**config.mk**
```make
export PLATFORM = ihp-sg13g2
export DESIGN_NAME = prim_cmd_issuer
export DESIGN_NICKNAME = d
export VERILOG_FILES = /design/src/rtl/prim_cmd_issuer.sv
export SDC_FILE = /design/constraint.sdc
export NUM_CORES = 1
export LEC_CHECK = 0
export BUFFER_PORTS_ARGS = -buffer_cell sg13g2_buf_2
export CAP_MARGIN = 20
export CORE_MARGIN = 30
export CORE_UTILIZATION = 47
export DETAILED_ROUTE_END_ITERATION = 8
export PLACE_DENSITY = 0.67
export SYNTH_ARGS = -nofsm -noshare
export SYNTH_HDL_FRONTEND = slang
export SYNTH_SLANG_ARGS = --single-unit
```
**constraint.sdc**
```tcl
create_clock -name clk -period 1.25 [get_ports clk]
set_input_delay 0.1875 -clock clk [delete_from_list [all_inputs] [get_ports clk]]
set_output_delay 0.1875 -clock clk [all_outputs]
set_load 0.005 [all_outputs]
```
**src/rtl/prim_cmd_issuer.sv**
```systemverilog
// prim_cmd_issuer
//   Queues line descriptors from a host and serialises each one into a short
//   burst of 16-bit renderer command words {opcode[3:0], payload[11:0]}:
//     0x0|x0, 0x1|y0, 0x2|x1, 0x3|y1, 0x4|{4'h0,color}, 0xF|000 (start).
//   The colour word is dropped when the renderer already holds that colour.
//   After the start word the block waits for the renderer's done pulse
//   before it pops the next descriptor.
//
// Ports
//   clk            sole clock, rising edge
//   reset_n_i      asynchronous active-low reset
//   desc_valid_i   host offers a descriptor
//   desc_ready_o   FIFO has room (depends on the count only)
//   desc_*_i       descriptor fields: signed 12-bit endpoints, 8-bit colour
//   flush_i        drop all queued work and abandon the current line
//   rndr_done_i    renderer line-complete pulse (used only while waiting)
//   cmd_o          command word; holds its last value while not valid
//   cmd_valid_o    one command word per high cycle
//   busy_o         not idle, or descriptors still queued
//   fifo_count_o   number of queued descriptors
module prim_cmd_issuer #(
  parameter int FIFO_DEPTH = 4
) (
  input  logic                          clk,
  input  logic                          reset_n_i,
  input  logic                          desc_valid_i,
  output logic                          desc_ready_o,
  input  logic [11:0]                   desc_x0_i,
  input  logic [11:0]                   desc_y0_i,
  input  logic [11:0]                   desc_x1_i,
  input  logic [11:0]                   desc_y1_i,
  input  logic [7:0]                    desc_color_i,
  input  logic                          flush_i,
  input  logic                          rndr_done_i,
  output logic [15:0]                   cmd_o,
  output logic                          cmd_valid_o,
  output logic                          busy_o,
  output logic [$clog2(FIFO_DEPTH):0]   fifo_count_o
);

  localparam int PW = $clog2(FIFO_DEPTH);
  localparam int CW = PW + 1;

  typedef struct packed {
    logic signed [11:0] x0;
    logic signed [11:0] y0;
    logic signed [11:0] x1;
    logic signed [11:0] y1;
    logic [7:0]         color;
  } desc_t;

  typedef enum logic [1:0] {IDLE, SEND, WAIT} state_t;

  state_t         state_q;
  desc_t          mem_q [FIFO_DEPTH];
  desc_t          desc_q;
  desc_t          desc_in;
  logic [PW-1:0]  wr_ptr_q;
  logic [PW-1:0]  rd_ptr_q;
  logic [CW-1:0]  count_q;
  logic [2:0]     idx_q;
  logic [7:0]     cache_q;
  logic           cache_vld_q;
  logic [15:0]    cmd_q;
  logic           cmd_vld_q;
  logic           push;
  logic           pop;

  assign desc_in = '{x0: desc_x0_i, y0: desc_y0_i, x1: desc_x1_i,
                     y1: desc_y1_i, color: desc_color_i};

  assign desc_ready_o = (count_q < CW'(FIFO_DEPTH));
  // Flush wins over everything, so a push or pop in the flush cycle is void.
  assign push = desc_valid_i && desc_ready_o && !flush_i;
  assign pop  = (state_q == IDLE) && (count_q != '0) && !flush_i;

  // NOTE: descriptor storage has no reset; the count and pointers alone
  // decide which entries are meaningful, so clearing the array buys nothing.
  always_ff @(posedge clk) begin
    if (push) mem_q[wr_ptr_q] <= desc_in;
  end

  // Pointers wrap naturally because FIFO_DEPTH is a power of two.
  // NOTE: all state is updated with non-blocking assignments so every
  // register samples the pre-edge value of every other register.
  always_ff @(posedge clk or negedge reset_n_i) begin
    if (!reset_n_i) begin
      wr_ptr_q <= '0;
      rd_ptr_q <= '0;
      count_q  <= '0;
    end else if (flush_i) begin
      wr_ptr_q <= '0;
      rd_ptr_q <= '0;
      count_q  <= '0;
    end else begin
      if (push) wr_ptr_q <= wr_ptr_q + PW'(1);
      if (pop)  rd_ptr_q <= rd_ptr_q + PW'(1);
      case ({push, pop})
        2'b10:   count_q <= count_q + CW'(1);
        2'b01:   count_q <= count_q - CW'(1);
        default: count_q <= count_q;
      endcase
    end
  end

  always_ff @(posedge clk or negedge reset_n_i) begin
    if (!reset_n_i) begin
      state_q     <= IDLE;
      desc_q      <= '0;
      idx_q       <= '0;
      cache_q     <= '0;
      cache_vld_q <= 1'b0;
      cmd_q       <= '0;
      cmd_vld_q   <= 1'b0;
    end else begin
      cmd_vld_q <= 1'b0;
      if (flush_i) begin
        state_q     <= IDLE;
        cache_vld_q <= 1'b0;
      end else begin
        unique case (state_q)
          IDLE: begin
            if (pop) begin
              desc_q  <= mem_q[rd_ptr_q];
              idx_q   <= '0;
              state_q <= SEND;
            end
          end
          SEND: begin
            cmd_vld_q <= 1'b1;
            unique case (idx_q)
              3'd0: begin cmd_q <= {4'h0, desc_q.x0}; idx_q <= 3'd1; end
              3'd1: begin cmd_q <= {4'h1, desc_q.y0}; idx_q <= 3'd2; end
              3'd2: begin cmd_q <= {4'h2, desc_q.x1}; idx_q <= 3'd3; end
              3'd3: begin cmd_q <= {4'h3, desc_q.y1}; idx_q <= 3'd4; end
              3'd4: begin
                // Renderer already holds this colour: go straight to start.
                if (cache_vld_q && (cache_q == desc_q.color)) begin
                  cmd_q   <= 16'hF000;
                  state_q <= WAIT;
                end else begin
                  cmd_q       <= {4'h4, 4'h0, desc_q.color};
                  cache_q     <= desc_q.color;
                  cache_vld_q <= 1'b1;
                  idx_q       <= 3'd5;
                end
              end
              default: begin
                cmd_q   <= 16'hF000;
                state_q <= WAIT;
              end
            endcase
          end
          WAIT: begin
            if (rndr_done_i) state_q <= IDLE;
          end
          default: state_q <= IDLE;
        endcase
      end
    end
  end

  assign cmd_o        = cmd_q;
  assign cmd_valid_o  = cmd_vld_q;
  assign busy_o       = (state_q != IDLE) || (count_q != '0);
  assign fifo_count_o = count_q;

endmodule

```
**ihp-sg13g2_excerpts/config.mk**
```make
# From ihp-sg13g2/config.mk (excerpt)
# A value set with ?= is a default, which the design's own settings replace.
export DONT_USE_CELLS += \
sg13g2_lgcp_1 \
sg13g2_sighold \
sg13g2_slgcp_1 \
sg13g2_dfrbp_2
export MIN_ROUTING_LAYER    ?= Metal2
export MAX_ROUTING_LAYER    ?= Metal5
```
**ihp-sg13g2_excerpts/tech.lef**
```lef
# From ihp-sg13g2/lef/sg13g2_tech.lef (excerpt)
LAYER Metal2
  TYPE ROUTING ;
  DIRECTION VERTICAL ;
  PITCH 0.48 ;
  WIDTH 0.20 ;
END Metal2
LAYER Metal3
  TYPE ROUTING ;
  DIRECTION HORIZONTAL ;
  PITCH 0.42 ;
  WIDTH 0.20 ;
END Metal3
LAYER Metal4
  TYPE ROUTING ;
  DIRECTION VERTICAL ;
  PITCH 0.48 ;
  WIDTH 0.20 ;
END Metal4
LAYER Metal5
  TYPE ROUTING ;
  DIRECTION HORIZONTAL ;
  PITCH 0.42 ;
  WIDTH 0.20 ;
END Metal5
# From ihp-sg13g2/lef/sg13g2_stdcell.lef (excerpt)
SITE CoreSite
  CLASS CORE ;
  SIZE 0.48 BY 3.78 ;
END CoreSite
```
**ihp-sg13g2_excerpts/setRC.tcl**
```tcl
# From ihp-sg13g2/setRC.tcl (excerpt)
# kohm/um and pF/um, for estimates until the routed wires are extracted.
set_layer_rc -layer Metal2 -resistance 2.53519E-03 -capacitance 1.69121E-04
set_layer_rc -layer Metal3 -resistance 1.54329E-03 -capacitance 1.82832E-04
set_layer_rc -layer Metal4 -resistance 6.31424E-04 -capacitance 1.66454E-04
set_layer_rc -layer Metal5 -resistance 6.84051E-04 -capacitance 8.57431E-05
set_wire_rc -signal -resistance 2.07259E-03 -capacitance 1.73072E-04
set_wire_rc -clock -resistance 2.48603E-03 -capacitance 1.44812E-04
```
**ihp-sg13g2_excerpts/cells.lib**
```liberty
/* Excerpt of the cell library that the flow read, with its values unchanged. It holds, for a
   selection of cell families, the type with the most total area after synthesis (run 1). Some cells
   of the worst setup path after synthesis (run 1) are included. Delay tables are given for some
   arcs of that path. Where several tables fit an arc's edges, the slowest sets its delay; tables
   that set no delay on this path are left out. Everything else is left out. */
/* ihp-sg13g2/lib/sg13g2_stdcell_typ_1p20V_25C.lib */
library (sg13g2_stdcell_typ_1p20V_25C) {
  delay_model : table_lookup;
  capacitive_load_unit (1,pf);
  leakage_power_unit : "1pW";
  time_unit : "1ns";
  voltage_unit : "1V";
  nom_temperature : 25;
  nom_voltage : 1.2;
  operating_conditions (sg13g2_stdcell_typ_1p20V_25C) {
    process : 1;
    temperature : 25;
    voltage : 1.2;
  }
  lu_table_template (TIMING_DELAY_7x7ds1) {
    variable_1 : input_net_transition;
    variable_2 : total_output_net_capacitance;
  }
  cell (sg13g2_a22oi_1) {
    area : 10.8486;
    cell_leakage_power : 138.865;
    pin (Y) {
      direction : "output";
      function : "!((A1*A2)+(B1*B2))";
    }
    pin (A1) {
      direction : "input";
      capacitance : 0.00310361;
      rise_capacitance : 0.00308057;
      fall_capacitance : 0.00312665;
    }
    pin (A2) {
      direction : "input";
      capacitance : 0.00309569;
      rise_capacitance : 0.00314706;
      fall_capacitance : 0.00304433;
    }
    pin (B1) {
      direction : "input";
      capacitance : 0.00303787;
      rise_capacitance : 0.00317505;
      fall_capacitance : 0.0029007;
    }
    pin (B2) {
      direction : "input";
      capacitance : 0.00301539;
      rise_capacitance : 0.00307879;
      fall_capacitance : 0.002952;
    }
  }
  cell (sg13g2_buf_8) {
    area : 23.5872;
    cell_leakage_power : 692.69;
    pin (X) {
      direction : "output";
      function : "A";
    }
    pin (A) {
      direction : "input";
      capacitance : 0.00856578;
      rise_capacitance : 0.00870885;
      fall_capacitance : 0.00842272;
    }
  }
  cell (sg13g2_dfrbpq_1) {
    area : 48.9888;
    cell_leakage_power : 510.516;
    pin (Q) {
      direction : "output";
      function : "IQ";
      timing () {
        related_pin : "CLK";
        timing_sense : non_unate;
        timing_type : rising_edge;
        cell_rise (TIMING_DELAY_7x7ds1) {
          index_1 ("0.0186, 0.0966, 0.174, 0.3294, 0.6408, 1.263, 2.5074");
          index_2 ("0.001, 0.0234, 0.039, 0.0648, 0.108, 0.18, 0.3");
          values ( \
            "0.156312, 0.221556, 0.264872, 0.336742, 0.456284, 0.655461, 0.98727", \
            "0.193883, 0.259702, 0.303134, 0.374646, 0.494267, 0.693571, 1.02603", \
            "0.219552, 0.28525, 0.328671, 0.400172, 0.519756, 0.718981, 1.05283", \
            "0.258003, 0.323679, 0.367198, 0.438686, 0.558207, 0.75734, 1.0894", \
            "0.313349, 0.378983, 0.422406, 0.494019, 0.613563, 0.812697, 1.14462", \
            "0.389671, 0.455303, 0.498808, 0.570266, 0.689911, 0.889149, 1.22102", \
            "0.492522, 0.55849, 0.601935, 0.673454, 0.793027, 0.992345, 1.32417" \
          );
        }
      }
    }
    pin (CLK) {
      direction : "input";
      capacitance : 0.00276968;
      rise_capacitance : 0.00296935;
      fall_capacitance : 0.00253673;
    }
    pin (D) {
      direction : "input";
      capacitance : 0.00141962;
      rise_capacitance : 0.00140953;
      fall_capacitance : 0.00142972;
    }
    pin (RESET_B) {
      direction : "input";
      capacitance : 0.00508666;
      rise_capacitance : 0.00509659;
      fall_capacitance : 0.00507838;
    }
    ff (IQ,IQN) {
      clear : "RESET_B'";
      clocked_on : "CLK";
      next_state : "D";
    }
  }
  cell (sg13g2_mux2_1) {
    area : 18.144;
    cell_leakage_power : 246.339;
    pin (X) {
      direction : "output";
      function : "(!S*A0)+(S*A1)";
    }
    pin (A0) {
      direction : "input";
      capacitance : 0.00278055;
      rise_capacitance : 0.00282301;
      fall_capacitance : 0.00273808;
    }
    pin (A1) {
      direction : "input";
      capacitance : 0.00288461;
      rise_capacitance : 0.0029269;
      fall_capacitance : 0.00284232;
    }
    pin (S) {
      direction : "input";
      capacitance : 0.00505031;
      rise_capacitance : 0.00509659;
      fall_capacitance : 0.00500403;
    }
  }
  cell (sg13g2_mux4_1) {
    area : 38.1024;
    pin (X) {
      direction : "output";
      function : "(A0*(!S0*!S1))+(A1*(S0*!S1))+(A2*(!S0*S1))+(A3*(S0*S1))";
      timing () {
        related_pin : "S0";
        timing_sense : negative_unate;
        timing_type : combinational;
        when : "(A2 * !A3 * S1)";
        cell_fall (TIMING_DELAY_7x7ds1) {
          index_1 ("0.0186, 0.0966, 0.174, 0.3294, 0.6408, 1.263, 2.5074");
          index_2 ("0.001, 0.0234, 0.039, 0.0648, 0.108, 0.18, 0.3");
          values ( \
            "0.194835, 0.275779, 0.316005, 0.376246, 0.473544, 0.633285, 0.898353", \
            "0.234428, 0.315231, 0.355565, 0.416041, 0.513167, 0.672991, 0.938279", \
            "0.259685, 0.3404, 0.380296, 0.440952, 0.538142, 0.697789, 0.963171", \
            "0.296848, 0.377372, 0.417106, 0.477745, 0.574825, 0.734406, 0.999884", \
            "0.352369, 0.433161, 0.472763, 0.533236, 0.630368, 0.789764, 1.05485", \
            "0.432988, 0.514317, 0.554269, 0.61458, 0.711835, 0.871289, 1.13639", \
            "0.545097, 0.628162, 0.66899, 0.729649, 0.827378, 0.987331, 1.25271" \
          );
        }
      }
    }
    pin (A0) {
      direction : "input";
      capacitance : 0.0027824;
      rise_capacitance : 0.00282588;
      fall_capacitance : 0.00273892;
    }
    pin (A1) {
      direction : "input";
      capacitance : 0.00275974;
      rise_capacitance : 0.00280055;
      fall_capacitance : 0.00271894;
    }
    pin (A2) {
      direction : "input";
      capacitance : 0.00278105;
      rise_capacitance : 0.0028228;
      fall_capacitance : 0.0027393;
    }
    pin (A3) {
      direction : "input";
      capacitance : 0.00284281;
      rise_capacitance : 0.00288339;
      fall_capacitance : 0.00280222;
    }
    pin (S0) {
      direction : "input";
      capacitance : 0.00824878;
      rise_capacitance : 0.00983066;
      fall_capacitance : 0.0066669;
    }
    pin (S1) {
      direction : "input";
      capacitance : 0.00501805;
      rise_capacitance : 0.0050733;
      fall_capacitance : 0.0049628;
    }
  }
  cell (sg13g2_xor2_1) {
    area : 14.5152;
    cell_leakage_power : 184.817;
    pin (X) {
      direction : "output";
      function : "(A^B)";
    }
    pin (A) {
      direction : "input";
      capacitance : 0.00574527;
      rise_capacitance : 0.00581365;
      fall_capacitance : 0.00567688;
    }
    pin (B) {
      direction : "input";
      capacitance : 0.00513561;
      rise_capacitance : 0.00521677;
      fall_capacitance : 0.00505445;
    }
  }
}
```
Word-level counts from Yosys, hierarchy flattened --
Memory sizes are Yosys's and may differ from the RTL's. A register that Yosys moved wholly into a read port is not among the register bits. Cells that the tools add are included.
Storage, ports and cells: bits in latches 0, ROM bits 0, input bits 61, output and inout bits 22, memories kept 1, word-level logic and storage cells 85, RAM bits 224, flip-flop bits (word level) 38
Cells by class: equality and inequality tests 17, order comparisons 1, bitwise gates (word level) 2, $add $sub $neg 4, divide/modulo/power cells 0, shift operators 0, reductions and logical operators 25, $mul 0, multiplexer cells 26
Memory list:
- mem_q | depth 4, bits a word 56, rd ports 1, clocked after Yosys merged registers in 1, write ports 1, RTL line 55 | desc_t mem_q [FIFO_DEPTH];
Operator list (count):
- one-hot mux 16 bit (5 select lines) | 1
- two-way mux 16 bit | 1
- two-way mux 2 bit | 8
- one-hot mux 3 bit (5 select lines) | 1
- != test 3 bit (second input constant) | 4
- one-hot mux 3 bit (2 select lines) | 2
- nonzero test 2 bit | 6
- two-way mux 3 bit | 3
- == test 8 bit | 1
- two-way mux 1 bit | 8
- AND reduction 4 bit | 2
- == test 3 x 2 -> 1 bit (second input constant) | 2
- != test 6 x 2 -> 1 bit (second input constant) | 1
- one-hot mux 2 bit (3 select lines) | 1
- AND reduction 3 bit | 2
- nonzero test 3 bit | 2
- logical AND 1 bit | 5
- AND reduction 5 bit | 1
- adder 2 x 1 -> 2 bit (second input constant) | 2
- == test 2 x 1 -> 1 bit (second input constant) | 2
- == test 2 bit (second input constant) | 2
- != test 2 bit (second input constant) | 2
- != test 4 bit (second input constant) | 1
- one-hot mux 2 bit (2 select lines) | 1
- 12 further kinds | 14

Longest topological paths before layout --
Gate-level depths: netlist (run 1).
depth after elaboration 6, gate-level depth with buffers 9, mapped depth without buffers 5

Worst setup path before layout (run 1) --
Ideal clock, no wire load.
kind reg-to-reg, start register rd_ptr_q[0], end register desc_q[43] in the netlist's numbering, arrival 1.035 ns, clock period less this slack 1.157 ns, setup slack 0.093 ns, cell stages (with the launch flop) 6, cell sequence dfrbpq_1 -> buf_2 -> buf_2 -> buf_2 -> mux4_1 -> mux2_1
RTL lines:
- start: declaration | RTL line 59 | logic [PW-1:0] rd_ptr_q;
- start signal: assignment | RTL line 97 | if (pop) rd_ptr_q <= rd_ptr_q + PW'(1);
- end signal: assignment | RTL line 124 | desc_q <= mem_q[rd_ptr_q];
- end: declaration | RTL line 56 | desc_t desc_q;

Worst setup path after layout (run 1) --
start register count_q[2], in the netlist fifo_count_o[2], end memory mem_q[1][10] in the netlist's numbering
On the way: cells in the longest elaborated chain, start to end 5
Ends and longest elaborated chain:
- start: declaration | RTL line 60 | logic [CW-1:0] count_q;
- start signal: assignment | RTL line 99 | 2'b10: count_q <= count_q + CW'(1);
- start signal: assignment | RTL line 100 | 2'b01: count_q <= count_q - CW'(1);
- start signal: assignment | RTL line 101 | default: count_q <= count_q;
- < comparator 3 bit | RTL line 72 | assign desc_ready_o = (count_q < CW'(FIFO_DEPTH));
- logical AND 1 bit (2 in series) | RTL line 74 | assign push = desc_valid_i && desc_ready_o && !flush_i;
- two-way mux 1 bit | RTL line 80 | if (push) mem_q[wr_ptr_q] <= desc_in;
- two-way mux 1 bit (not written as such) | RTL line 80
- end: declaration | RTL line 55
Every way passes these cells.

Cells and area after synthesis (run 1), for the excerpt's cell types --
Cells by type:
- dfrbpq_1 | count 318, area of all instances 15578.4 µm²
- mux2_1 | count 290, area of all instances 5261.8 µm²
- mux4_1 | count 68, area of all instances 2591.0 µm²
- buf_8 | count 11, area of all instances 259.5 µm²
- a22oi_1 | count 15, area of all instances 162.7 µm²
- xor2_1 | count 10, area of all instances 145.2 µm²
- types not in the excerpt (27) | count 155, area of all instances 1500.5 µm²
- all cells | count 867, area of all instances 25499.0 µm²

Slew, load and delay along the worst setup path after synthesis (run 1) --
Ideal clock, no wire load.
Start of the path: kind reg-to-reg, launch clock arrival 0.0000 ns
Arcs:
- dfrbpq_1 | timing arc CLK->Q, edge in and out rise->rise, input slew 0.0000 ns, fanout 1, output load 0.0027 pF, cell delay 0.1522 ns
- buf_2 | timing arc A->X, edge in and out rise->rise, input slew 0.0235 ns, fanout 5, output load 0.0118 pF, cell delay 0.0750 ns
- buf_2 | timing arc A->X, edge in and out rise->rise, input slew 0.0362 ns, fanout 10, output load 0.0911 pF, cell delay 0.1970 ns
- buf_2 | timing arc A->X, edge in and out rise->rise, input slew 0.1937 ns, fanout 10, output load 0.0783 pF, cell delay 0.2395 ns
- mux4_1 | timing arc S0->X, edge in and out rise->fall, input slew 0.1685 ns, fanout 1, output load 0.0028 pF, cell delay 0.2645 ns
- mux2_1 | timing arc A1->X, edge in and out fall->fall, input slew 0.0397 ns, fanout 1, output load 0.0014 pF, cell delay 0.1070 ns
At the end point: arrival 1.0352 ns, data required time 1.1282 ns, setup slack 0.0930 ns

==> results.sh, run 1 <==
export IMPL_maxSlewViolCount=0
export IMPL_min_period_over_period_pct=96.7
export IMPL_core_area_um2=53600
export IMPL_setup_viol=0
export IMPL_hold_viol=0
export IMPL_cts_max_path_buffers=3
export IMPL_final_common_cell="dfrbpq_1"
export IMPL_ys_ff_latch=318
export IMPL_placedCellCount=1241
export IMPL_drv_cap=0
export IMPL_metal2_length_mm=23.2
export IMPL_cts_root_buffer="buf_8"
export IMPL_synthXorXnorAreaFrac_pct=0.740
export IMPL_cts_inserted_buffers=49
export IMPL_drt_pass1_iter_count=4
export IMPL_num_vias=7763
export IMPL_crit_chain="nand2b_1, buf_8, nor2_2, nand2_2, nor2_2, buf_2, buf_8, mux2_1"
export IMPL_cp_max_fo=8
export IMPL_ant_nets=0
export IMPL_vias_per_cell=5.96
export IMPL_drv_fanout=0
export IMPL_synth_comb_area_leader="multiplexers"
export IMPL_die_w_um=293
export IMPL_required_ns=1.44
export IMPL_rsz0062_at_grt="true"
export IMPL_avgRoutedWirePerCell_um=33.4
export IMPL_holdBufCountCts=0
export IMPL_rows=61
export IMPL_area_growth_pct=22.1
export IMPL_syn_avg_cell_area_um2=29.4
export IMPL_timing_hold_ws_ns=0.0969
export IMPL_min_period_ns=1.21
export IMPL_synth_compound_area_share_pct=1.34
export IMPL_worst_setup_path_end_kind="flip-flop"
export IMPL_cts_tree="built"
export IMPL_skew_ns=0.00686
export IMPL_track_usage_pct=6.66
export IMPL_synth_cell_type_count=33
export IMPL_overflow=0
export IMPL_metal4_length_um=282
export IMPL_drcViolationCount=0
export IMPL_nets=1364
export IMPL_syn_cell_area_um2=25500
export IMPL_floorplan_io_pins=83
export IMPL_crit_slowest_cell="dfrbpq_2"
export IMPL_timing_critical_path_buf_inv=3
export IMPL_hold_path_class="input pin to flip-flop"
export IMPL_grt_first_pass_wirelength_mm=65.8
export IMPL_dieArea_um2=85800
export IMPL_ys_warn_count=1
export IMPL_tightestPinTransition_ns=0.231
export IMPL_cts_htree_levels=3
export IMPL_dpl_hpwl_mm=33.6
export IMPL_ir_drop_uv=12100
export IMPL_cp_data_arrival_time_ns=1.40
export IMPL_netlist_instances=867
export IMPL_port_buffers=82
export IMPL_taps=0
export IMPL_synth_mux_area_share_pct=30.8
export IMPL_critical_path_top_delay_family="simple AND/OR/NAND/NOR gates"
export IMPL_clk_pin_slew_worst_paths_ns=0.03
export IMPL_synth_simple_area_share_pct=2.59
export IMPL_antenna_found_initial=0
export IMPL_ys_flop_type="dfrbpq_1"
export IMPL_power_density_nw_per_um2=1060
export IMPL_die_h_um=293
export IMPL_place_congestion=0.486
export IMPL_grt_pass1_vias=8729
export IMPL_wirelength_mm=43.5
export IMPL_cpPeakStageDelay_ns=0.19
export IMPL_outcome="complete, no violations"
export IMPL_leakagePower_nw=1660
export IMPL_cts_sinks=318
export IMPL_fmaxAchievable_ghz=0.827
export IMPL_crit_type="flip-flop to flip-flop"
export IMPL_yosysSeqAreaShare_pct=61.1
export IMPL_clk_latency_ns=0.31
export IMPL_stdcell_count=1302
export IMPL_slew_limit_headroom_pct=90.8
export IMPL_r2r_slack_ns=0.04
export IMPL_start_kind="flip-flop"
export IMPL_wl_metal3_mm=20.0
export IMPL_drive_above_1_share_pct=17.7
export IMPL_final_util_pct=58.1
export IMPL_layout_common_cells="dfrbpq_1, mux2_1, tiehi"
export IMPL_start_util_pct=47.6
export IMPL_total_power_mw=33.1
export IMPL_drtIter0Drc=275
export IMPL_diodes=0
export IMPL_grt_start_max_net_pins=9
==> report_power, final <==
group	internal (mW)	switching, mW
sequential	18.4	1.31
combinational	3.55	1.92
clock	5.17	2.82
==> worst reg2reg max path, delay by kind of cell (launching register included) <==
| family | cells | stage delay (ns) |
|---|---|---|
| buf+inv | 3 | 0.35 |
| flops | 1 | 0.19 |
| mux | 1 | 0.16 |
| simple gates | 4 | 0.40 |
==> cell usage after synthesis (10+ instances only) <==
library cell	count	area, µm²
a22oi_1	15	163
buf_1	21	152
buf_2	22	200
buf_4	13	189
buf_8	11	259
dfrbpq_1	318	15600
inv_1	13	70.8
mux2_1	290	5260
mux4_1	68	2590
nand2b_1	12	109
xor2_1	10	145
==> what timing repair did <==
action | in CTS | in global routing
pin swaps | 2 | 1
resized for setup | 2 | 15
setup buffers | 4 | 7
setup endpoints to repair | 135 | 129
==> cell type report <==
cell class                 instances  area, µm²
sequential                       318      15600
timing repair buffer             229       2770
inverter                          13       70.8
tie                              224       1630
multi-input combinational        468       9060
clock buffer                      49       2030
clock inverter                     1       7.26
fill                            2543      22400
==> flip-flops by register name, indices dropped and copies added (netlist names), 2 cells and up <==
name and flops:
idx_q 3, fifo_count_o 3, cache_q 8, cmd_o 16, wr_ptr_q 2, desc_q 56
state_q 2, rd_ptr_q 2, mem_q 224
==> per-layer routing <==
| layer | up-vias | share of wire (%) | GRT usage (%) |
|---|---|---|---|
| Metal5 | - | 0 | 0 |
| Metal4 | 0 | 0.65 | 0 |
| Metal3 | 44 | 46 | 11.1 |
| Metal2 | 3535 | 53 | 16.0 |
| Metal1 | 4184 | - | - |
==> cell families (layout without fill, tap and decap cells) <==
family	after synthesis	in the layout
AO/OA/AOI/OAI	32	32
XOR/XNOR	13	13
buffers and inverters	80	292
flip-flops	318	318
multiplexers	358	358
other	1	224
AND/OR/NAND/NOR	65	65
==> stage by stage <==
step	TNS [ns]	cell area (µm²)	setup WS, ns
floorplan	0	27100	0.0930
global placement	-0.423	28900	-0.0365
detailed placement	-1.83	28900	-0.0742
CTS	0	31000	0.0128
global route	-1.05	31100	-0.0407
finish	0	31100	0.0411
==> final timing paths <==
kind,startpoint,end,cells after the start
max in group asynchronous,reset_n_i,desc_q[4]$_DFFE_PN0P_,3
min in group asynchronous,reset_n_i,wr_ptr_q[1]$_DFFE_PN0P_,1
hold reg to reg,cmd_o[15]$_DFFE_PN0P_,cmd_o[15]$_DFFE_PN0P_,2
setup / recovery,fifo_count_o[2]$_DFFE_PN0P_,mem_q[1][10]$_DFFE_PP_,8
setup reg to reg,fifo_count_o[2]$_DFFE_PN0P_,mem_q[1][10]$_DFFE_PP_,8
hold / removal,desc_x0_i[9],mem_q[3][53]$_DFFE_PP_,2
No activity file was read; power rests on OpenSTA's default activity.
==> run 2: changes to the inputs <==
BUFFER_PORTS_ARGS = default   (was -buffer_cell sg13g2_buf_2)
DONT_BUFFER_PORTS = 1   (was default)
PLACE_DENSITY = default   (was 0.67)
==> run 2 against run 1 <==
Net effect: critical path depth is 2 lower; routed wire length is 0.31% higher; combinational power is 5.7% lower; maximum frequency is 2.9% higher; clock skew is 0.0059 ns higher; setup slack better by 0.034 ns.
==> results.sh, run 2 (synthesized netlist as in run 1, its figures left out) <==
export IMPL_power_density_nw_per_um2=1060
export IMPL_required_ns=1.44
export IMPL_cts_sinks=318
export IMPL_leakagePower_nw=1670
export IMPL_worst_setup_path_end_kind="flip-flop"
export IMPL_drcViolationCount=0
export IMPL_setup_viol=0
export IMPL_maxSlewViolCount=0
export IMPL_drt_pass1_iter_count=4
export IMPL_total_power_mw=32.9
export IMPL_skew_ns=0.0127
export IMPL_vias_per_cell=6.02
export IMPL_outcome="complete, no violations"
export IMPL_cp_data_arrival_time_ns=1.36
export IMPL_ir_drop_uv=11800
export IMPL_largest_register_ffs=224
export IMPL_wirelength_mm=43.6
export IMPL_clk_pin_slew_worst_paths_ns=0.03
export IMPL_grt_start_max_net_pins=95
export IMPL_area_growth_pct=21.3
export IMPL_crit_type="flip-flop to flip-flop"
export IMPL_taps=0
export IMPL_min_period_ns=1.18
export IMPL_fin_tns_setup_ns=0
export IMPL_track_usage_pct=6.67
export IMPL_cp_max_fo=7
export IMPL_dpl_hpwl_mm=32.1
export IMPL_layout_common_cells="dfrbpq_1, mux2_1, tiehi"
export IMPL_fin_ws_ns=0.0747
export IMPL_n_fill_cell=2521
export IMPL_drv_cap=0
export IMPL_largest_register="mem_q"
export IMPL_die_w_um=293
export IMPL_port_buffers=0
export IMPL_hold_path_class="input pin to asynchronous set/reset pin"
export IMPL_cts_max_path_buffers=3
export IMPL_core_area_um2=53600
export IMPL_place_ws_ns=0.0473
export IMPL_fmaxAchievable_ghz=0.851
export IMPL_reg2regPathDepth=6
export IMPL_cts_inserted_buffers=49
export IMPL_cts_root_buffer="buf_8"
export IMPL_r2r_end="idx_q[0]$_DFFE_PN0P_"
export IMPL_hold_viol=0
export IMPL_clk_latency_ns=0.31
export IMPL_timing_hold_ws_ns=0.0101
export IMPL_grt_pass1_vias=8523
export IMPL_dieArea_um2=85800
export IMPL_r2r_slack_ns=0.07
export IMPL_drtIter0Drc=262
export IMPL_floorplan_io_pins=83
export IMPL_ant_nets=0
export IMPL_final_common_cell="dfrbpq_1"
export IMPL_r2r_start="cache_q[3]$_DFFE_PN0P_"
export IMPL_drive_above_1_share_pct=10.2
export IMPL_overflow=0
export IMPL_nets=1316
export IMPL_num_vias=7549
export IMPL_diodes=0
export IMPL_start_kind="flip-flop"
export IMPL_grt_first_pass_wirelength_mm=65.5
export IMPL_rsz0062_at_grt="true"
export IMPL_place_congestion=0.483
export IMPL_avgRoutedWirePerCell_um=34.8
export IMPL_die_h_um=293
export IMPL_tightestPinTransition_ns=0.219
export IMPL_rows=61
export IMPL_slew_limit_headroom_pct=91.3
export IMPL_cts_tree="built"
export IMPL_min_period_over_period_pct=94.0
export IMPL_start_util_pct=47.6
export IMPL_antenna_found_initial=0
export IMPL_cts_htree_levels=3
export IMPL_drv_fanout=0
==> run 2: changes by cell type in the layout (fill, tap and decap cells not counted), sizes merged <==
cell         before  now
dlygate4sd3       0   70
buf             278  160
==> run 2: area by class of cell <==
class | count | area (µm²) | share of cell area [%]
flip-flops and latches | 318 | 15600 | 50.4
multi-input cells | 468 | 9060 | 29.3
repair buffers | 181 | 2570 | 8.30
clock buffers | 49 | 2030 | 6.55
tie cells | 224 | 1630 | 5.26
inverters | 13 | 70.8 | 0.229
clock inverters | 1 | 7.26 | 0.0235
==> run 2: repair_timing <==
action                     in CTS  in global routing
setup buffers                   0                  5
setup endpoints to repair       0                 50
hold buffers                   64                  6
gates resized for setup         0                  7
hold endpoints to repair      215                  7
==> run 2: worst max-delay path by stage <==
stage                                           start                      to  cells past startpoint
final                          cache_q[3]$_DFFE_PN0P_    idx_q[0]$_DFFE_PN0P_                      6
after global routing      fifo_count_o[2]$_DFFE_PN0P_  mem_q[0][28]$_DFFE_PP_                      6
after CTS                      cache_q[2]$_DFFE_PN0P_    idx_q[0]$_DFFE_PN0P_                      6
after detailed placement       cache_q[2]$_DFFE_PN0P_    idx_q[0]$_DFFE_PN0P_                      6
after global placement    fifo_count_o[2]$_DFFE_PN0P_  mem_q[2][24]$_DFFE_PP_                      7
after floorplan               rd_ptr_q[0]$_DFFE_PN0P_  desc_q[43]$_DFFE_PN0P_                      5
==> run 2: power breakdown <==
group          internal [mW]  switching (mW)
Sequential              18.4            1.38
Clock                   5.17            2.85
Combinational           3.42            1.74
==> run 2: per-stage QoR <==
stage | util [%] | std cells | instance area [µm²]
finish | 57.7 | 1254 | 30900
detailed placement | 51.7 | 1129 | 27700
global placement | 51.7 | 1129 | 27700
CTS | 57.4 | 1243 | 30800
global route | 57.7 | 1254 | 30900
floorplan | - | 1090 | 27100
==> run 2: layer usage <==
metal / track usage (%) / wire length (µm) / vias to the layer above
Metal3: 11.4 / 20400 / 31
Metal1: - / - / 4080
Metal5: 0 / 0 / -
Metal2: 15.6 / 22900 / 3438
Metal4: 0.110 / 294 / 0
==> run 2: critical path, stage by stage, from the launching register on <==
cell,delay (ns)
dfrbpq_1,0.18
xor2_1,0.11
nor4_2,0.17
and4_1,0.20
a221oi_1,0.09
buf_2,0.14
mux2_1,0.15
==> run 3: changes to the inputs <==
CORE_UTILIZATION = 55   (was 47)
PLACE_DENSITY = 0.74   (was default)
==> run 3 against run 2 <==
Net effect: critical path depth grew 1; register-to-register slack lost 0.03 ns; non-clock buffer count grew 10; setup slack lost 0.032 ns; maximum frequency shrank 2.6%; sequential power is essentially flat; cell area is essentially flat.
==> results.sh, run 3 (synthesized netlist as in run 1, its figures left out) <==
export IMPL_hold_viol=0
export IMPL_place_congestion=0.494
export IMPL_ant_nets=0
export IMPL_outcome="complete, no violations"
export IMPL_dpl_hpwl_mm=31.5
export IMPL_cts_htree_levels=3
export IMPL_maxSlewViolCount=0
export IMPL_nets=1326
export IMPL_cts_max_path_buffers=3
export IMPL_required_ns=1.44
export IMPL_layout_common_cells="dfrbpq_1, mux2_1, tiehi"
export IMPL_clk_latency_ns=0.31
export IMPL_crit_type="flip-flop to flip-flop"
export IMPL_fin_tns_setup_ns=0
export IMPL_start_kind="flip-flop"
export IMPL_slew_limit_headroom_pct=88.8
export IMPL_power_frac_clock_pct=24.3
export IMPL_floorplan_io_pins=83
export IMPL_worst_setup_path_end_kind="flip-flop"
export IMPL_power_density_nw_per_um2=1070
export IMPL_drv_fanout=0
export IMPL_setup_viol=0
export IMPL_core_area_um2=45500
export IMPL_port_buffers=0
export IMPL_cts_sinks=318
export IMPL_cp_max_fo=6
export IMPL_fmaxAchievable_ghz=0.829
export IMPL_vias_per_cell=6.08
export IMPL_min_period_over_period_pct=96.6
export IMPL_grt_start_max_net_pins=95
export IMPL_drive_above_1_share_pct=10.0
export IMPL_overflow=0
export IMPL_drtIter0Drc=303
export IMPL_ir_drop_uv=22200
export IMPL_drcViolationCount=0
export IMPL_track_usage_pct=7.56
export IMPL_rows=56
export IMPL_grt_pass1_vias=8709
export IMPL_combPwrFrac_pct=15.8
export IMPL_netSwitchingFraction_pct=18.2
export IMPL_cts_inserted_buffers=49
export IMPL_skew_ns=0.00678
export IMPL_die_w_um=275
export IMPL_num_vias=7687
export IMPL_diodes=0
export IMPL_cts_root_buffer="buf_8"
export IMPL_largest_register_ffs=224
export IMPL_p_sw_mw=5.99
export IMPL_area_growth_pct=21.2
export IMPL_hold_path_class="input pin to asynchronous set/reset pin"
export IMPL_final_common_cell="dfrbpq_1"
export IMPL_grt_first_pass_wirelength_mm=66.3
export IMPL_cts_tree="built"
export IMPL_cp_data_arrival_time_ns=1.39
export IMPL_timing_hold_ws_ns=0.0166
export IMPL_taps=0
export IMPL_antenna_found_initial=0
export IMPL_wirelength_mm=43.7
export IMPL_drv_cap=0
export IMPL_crit_slowest_cell="nand4_1"
export IMPL_p_seq_share_pct=59.9
export IMPL_drt_pass1_iter_count=6
export IMPL_crit_chain="xor2_1, nor4_2, nand4_1, buf_2, buf_1, and3_1, nand2b_1"
export IMPL_leakagePower_nw=1180
export IMPL_intPower_mw=27.0
export IMPL_tightestPinTransition_ns=0.282
export IMPL_dieArea_um2=75800
export IMPL_cpPeakStageDelay_ns=0.19
export IMPL_avgRoutedWirePerCell_um=34.6
export IMPL_die_h_um=275
export IMPL_clk_pin_slew_worst_paths_ns=0.03
export IMPL_largest_register="mem_q"
export IMPL_min_period_ns=1.21
export IMPL_start_util_pct=56.0
## run 3: changes by cell type in the layout (fill, tap and decap cells not counted), sizes merged
cell	before	now
dlygate4sd3	70	77
buf	160	163
## run 3: metal layers
| metal | global-route usage (%) | wire, µm |
|---|---|---|
| Metal5 | 0 | 0 |
| Metal4 | 0 | 128 |
| Metal3 | 12.7 | 19900 |
| Metal2 | 18.0 | 23700 |
## run 3: worst paths after layout
| kind | startpoint | to | slack [ns] | cells past startpoint |
|---|---|---|---|---|
| worst max register to register | cache_q[2]$_DFFE_PN0P_ | cmd_o[6]$_DFFE_PN0P_ | 0.04 | 7 |
| worst min register to register | mem_q[3][17]$_DFFE_PP_ | mem_q[3][17]$_DFFE_PP_ | 0.31 | 1 |
| worst min-delay path | reset_n_i | state_q[0]$_DFFE_PN0P_ | 0.02 | 0 |
| min in group clk | flush_i | cache_vld_q$_DFFE_PN0P_ | 0.02 | 2 |
| worst max-delay path | cache_q[2]$_DFFE_PN0P_ | cmd_o[6]$_DFFE_PN0P_ | 0.04 | 7 |
| max in group asynchronous | reset_n_i | cache_q[6]$_DFFE_PN0P_ | 1.14 | 0 |
## run 3: metrics by stage
step | power (mW) | cells | area, µm² | setup slack (ns) | util (%)
finish | 33.0 | 1264 | 30900 | 0.0430 | 67.9
global route | 34.1 | 1264 | 30900 | -0.00746 | 67.9
CTS | 33.0 | 1249 | 30700 | 0.0409 | 67.3
detailed placement | 24.8 | 1133 | 27600 | -0.0637 | 60.6
global placement | 24.7 | 1133 | 27600 | -0.0398 | 60.6
floorplan | 23.3 | 1090 | 27100 | 0.0930 | -
## run 3: critical path: cells and delay by family (launching register included)
| kind | cells | cell delay [ns] |
|---|---|---|
| flops | 1 | 0.18 |
| buf+inv | 2 | 0.25 |
| xor+xnor | 1 | 0.12 |
| simple gates | 4 | 0.55 |
## run 3: layout make-up
type                            count  area, µm²
Sequential cell                   318      15600
Fill cell                        1839      14600
Multi-Input combinational cell    468       9060
Timing Repair Buffer              191       2550
Clock buffer                       49       2030
Tie cell                          224       1630
Inverter                           13       70.8
Clock inverter                      1       7.26
## run 3: power groups by stage
stage	clock network (mW)	logic (mW)	registers, mW
floorplan	0	4.08	19.2
global placement	0	4.88	19.8
detailed placement	0	4.96	19.9
CTS	8.06	5.18	19.8
global route	8.42	5.63	20.0
finish	7.99	5.22	19.7
## run 3: what timing repair did
| action | CTS | global route |
|---|---|---|
| endpoints found under the setup margin | 2 | 68 |
| hold buffers | 63 | 14 |
| pin swaps | 1 | 1 |
| setup buffers | 3 | 1 |
| gates resized for setup | 0 | 6 |
| hold endpoints to repair | 199 | 22 |
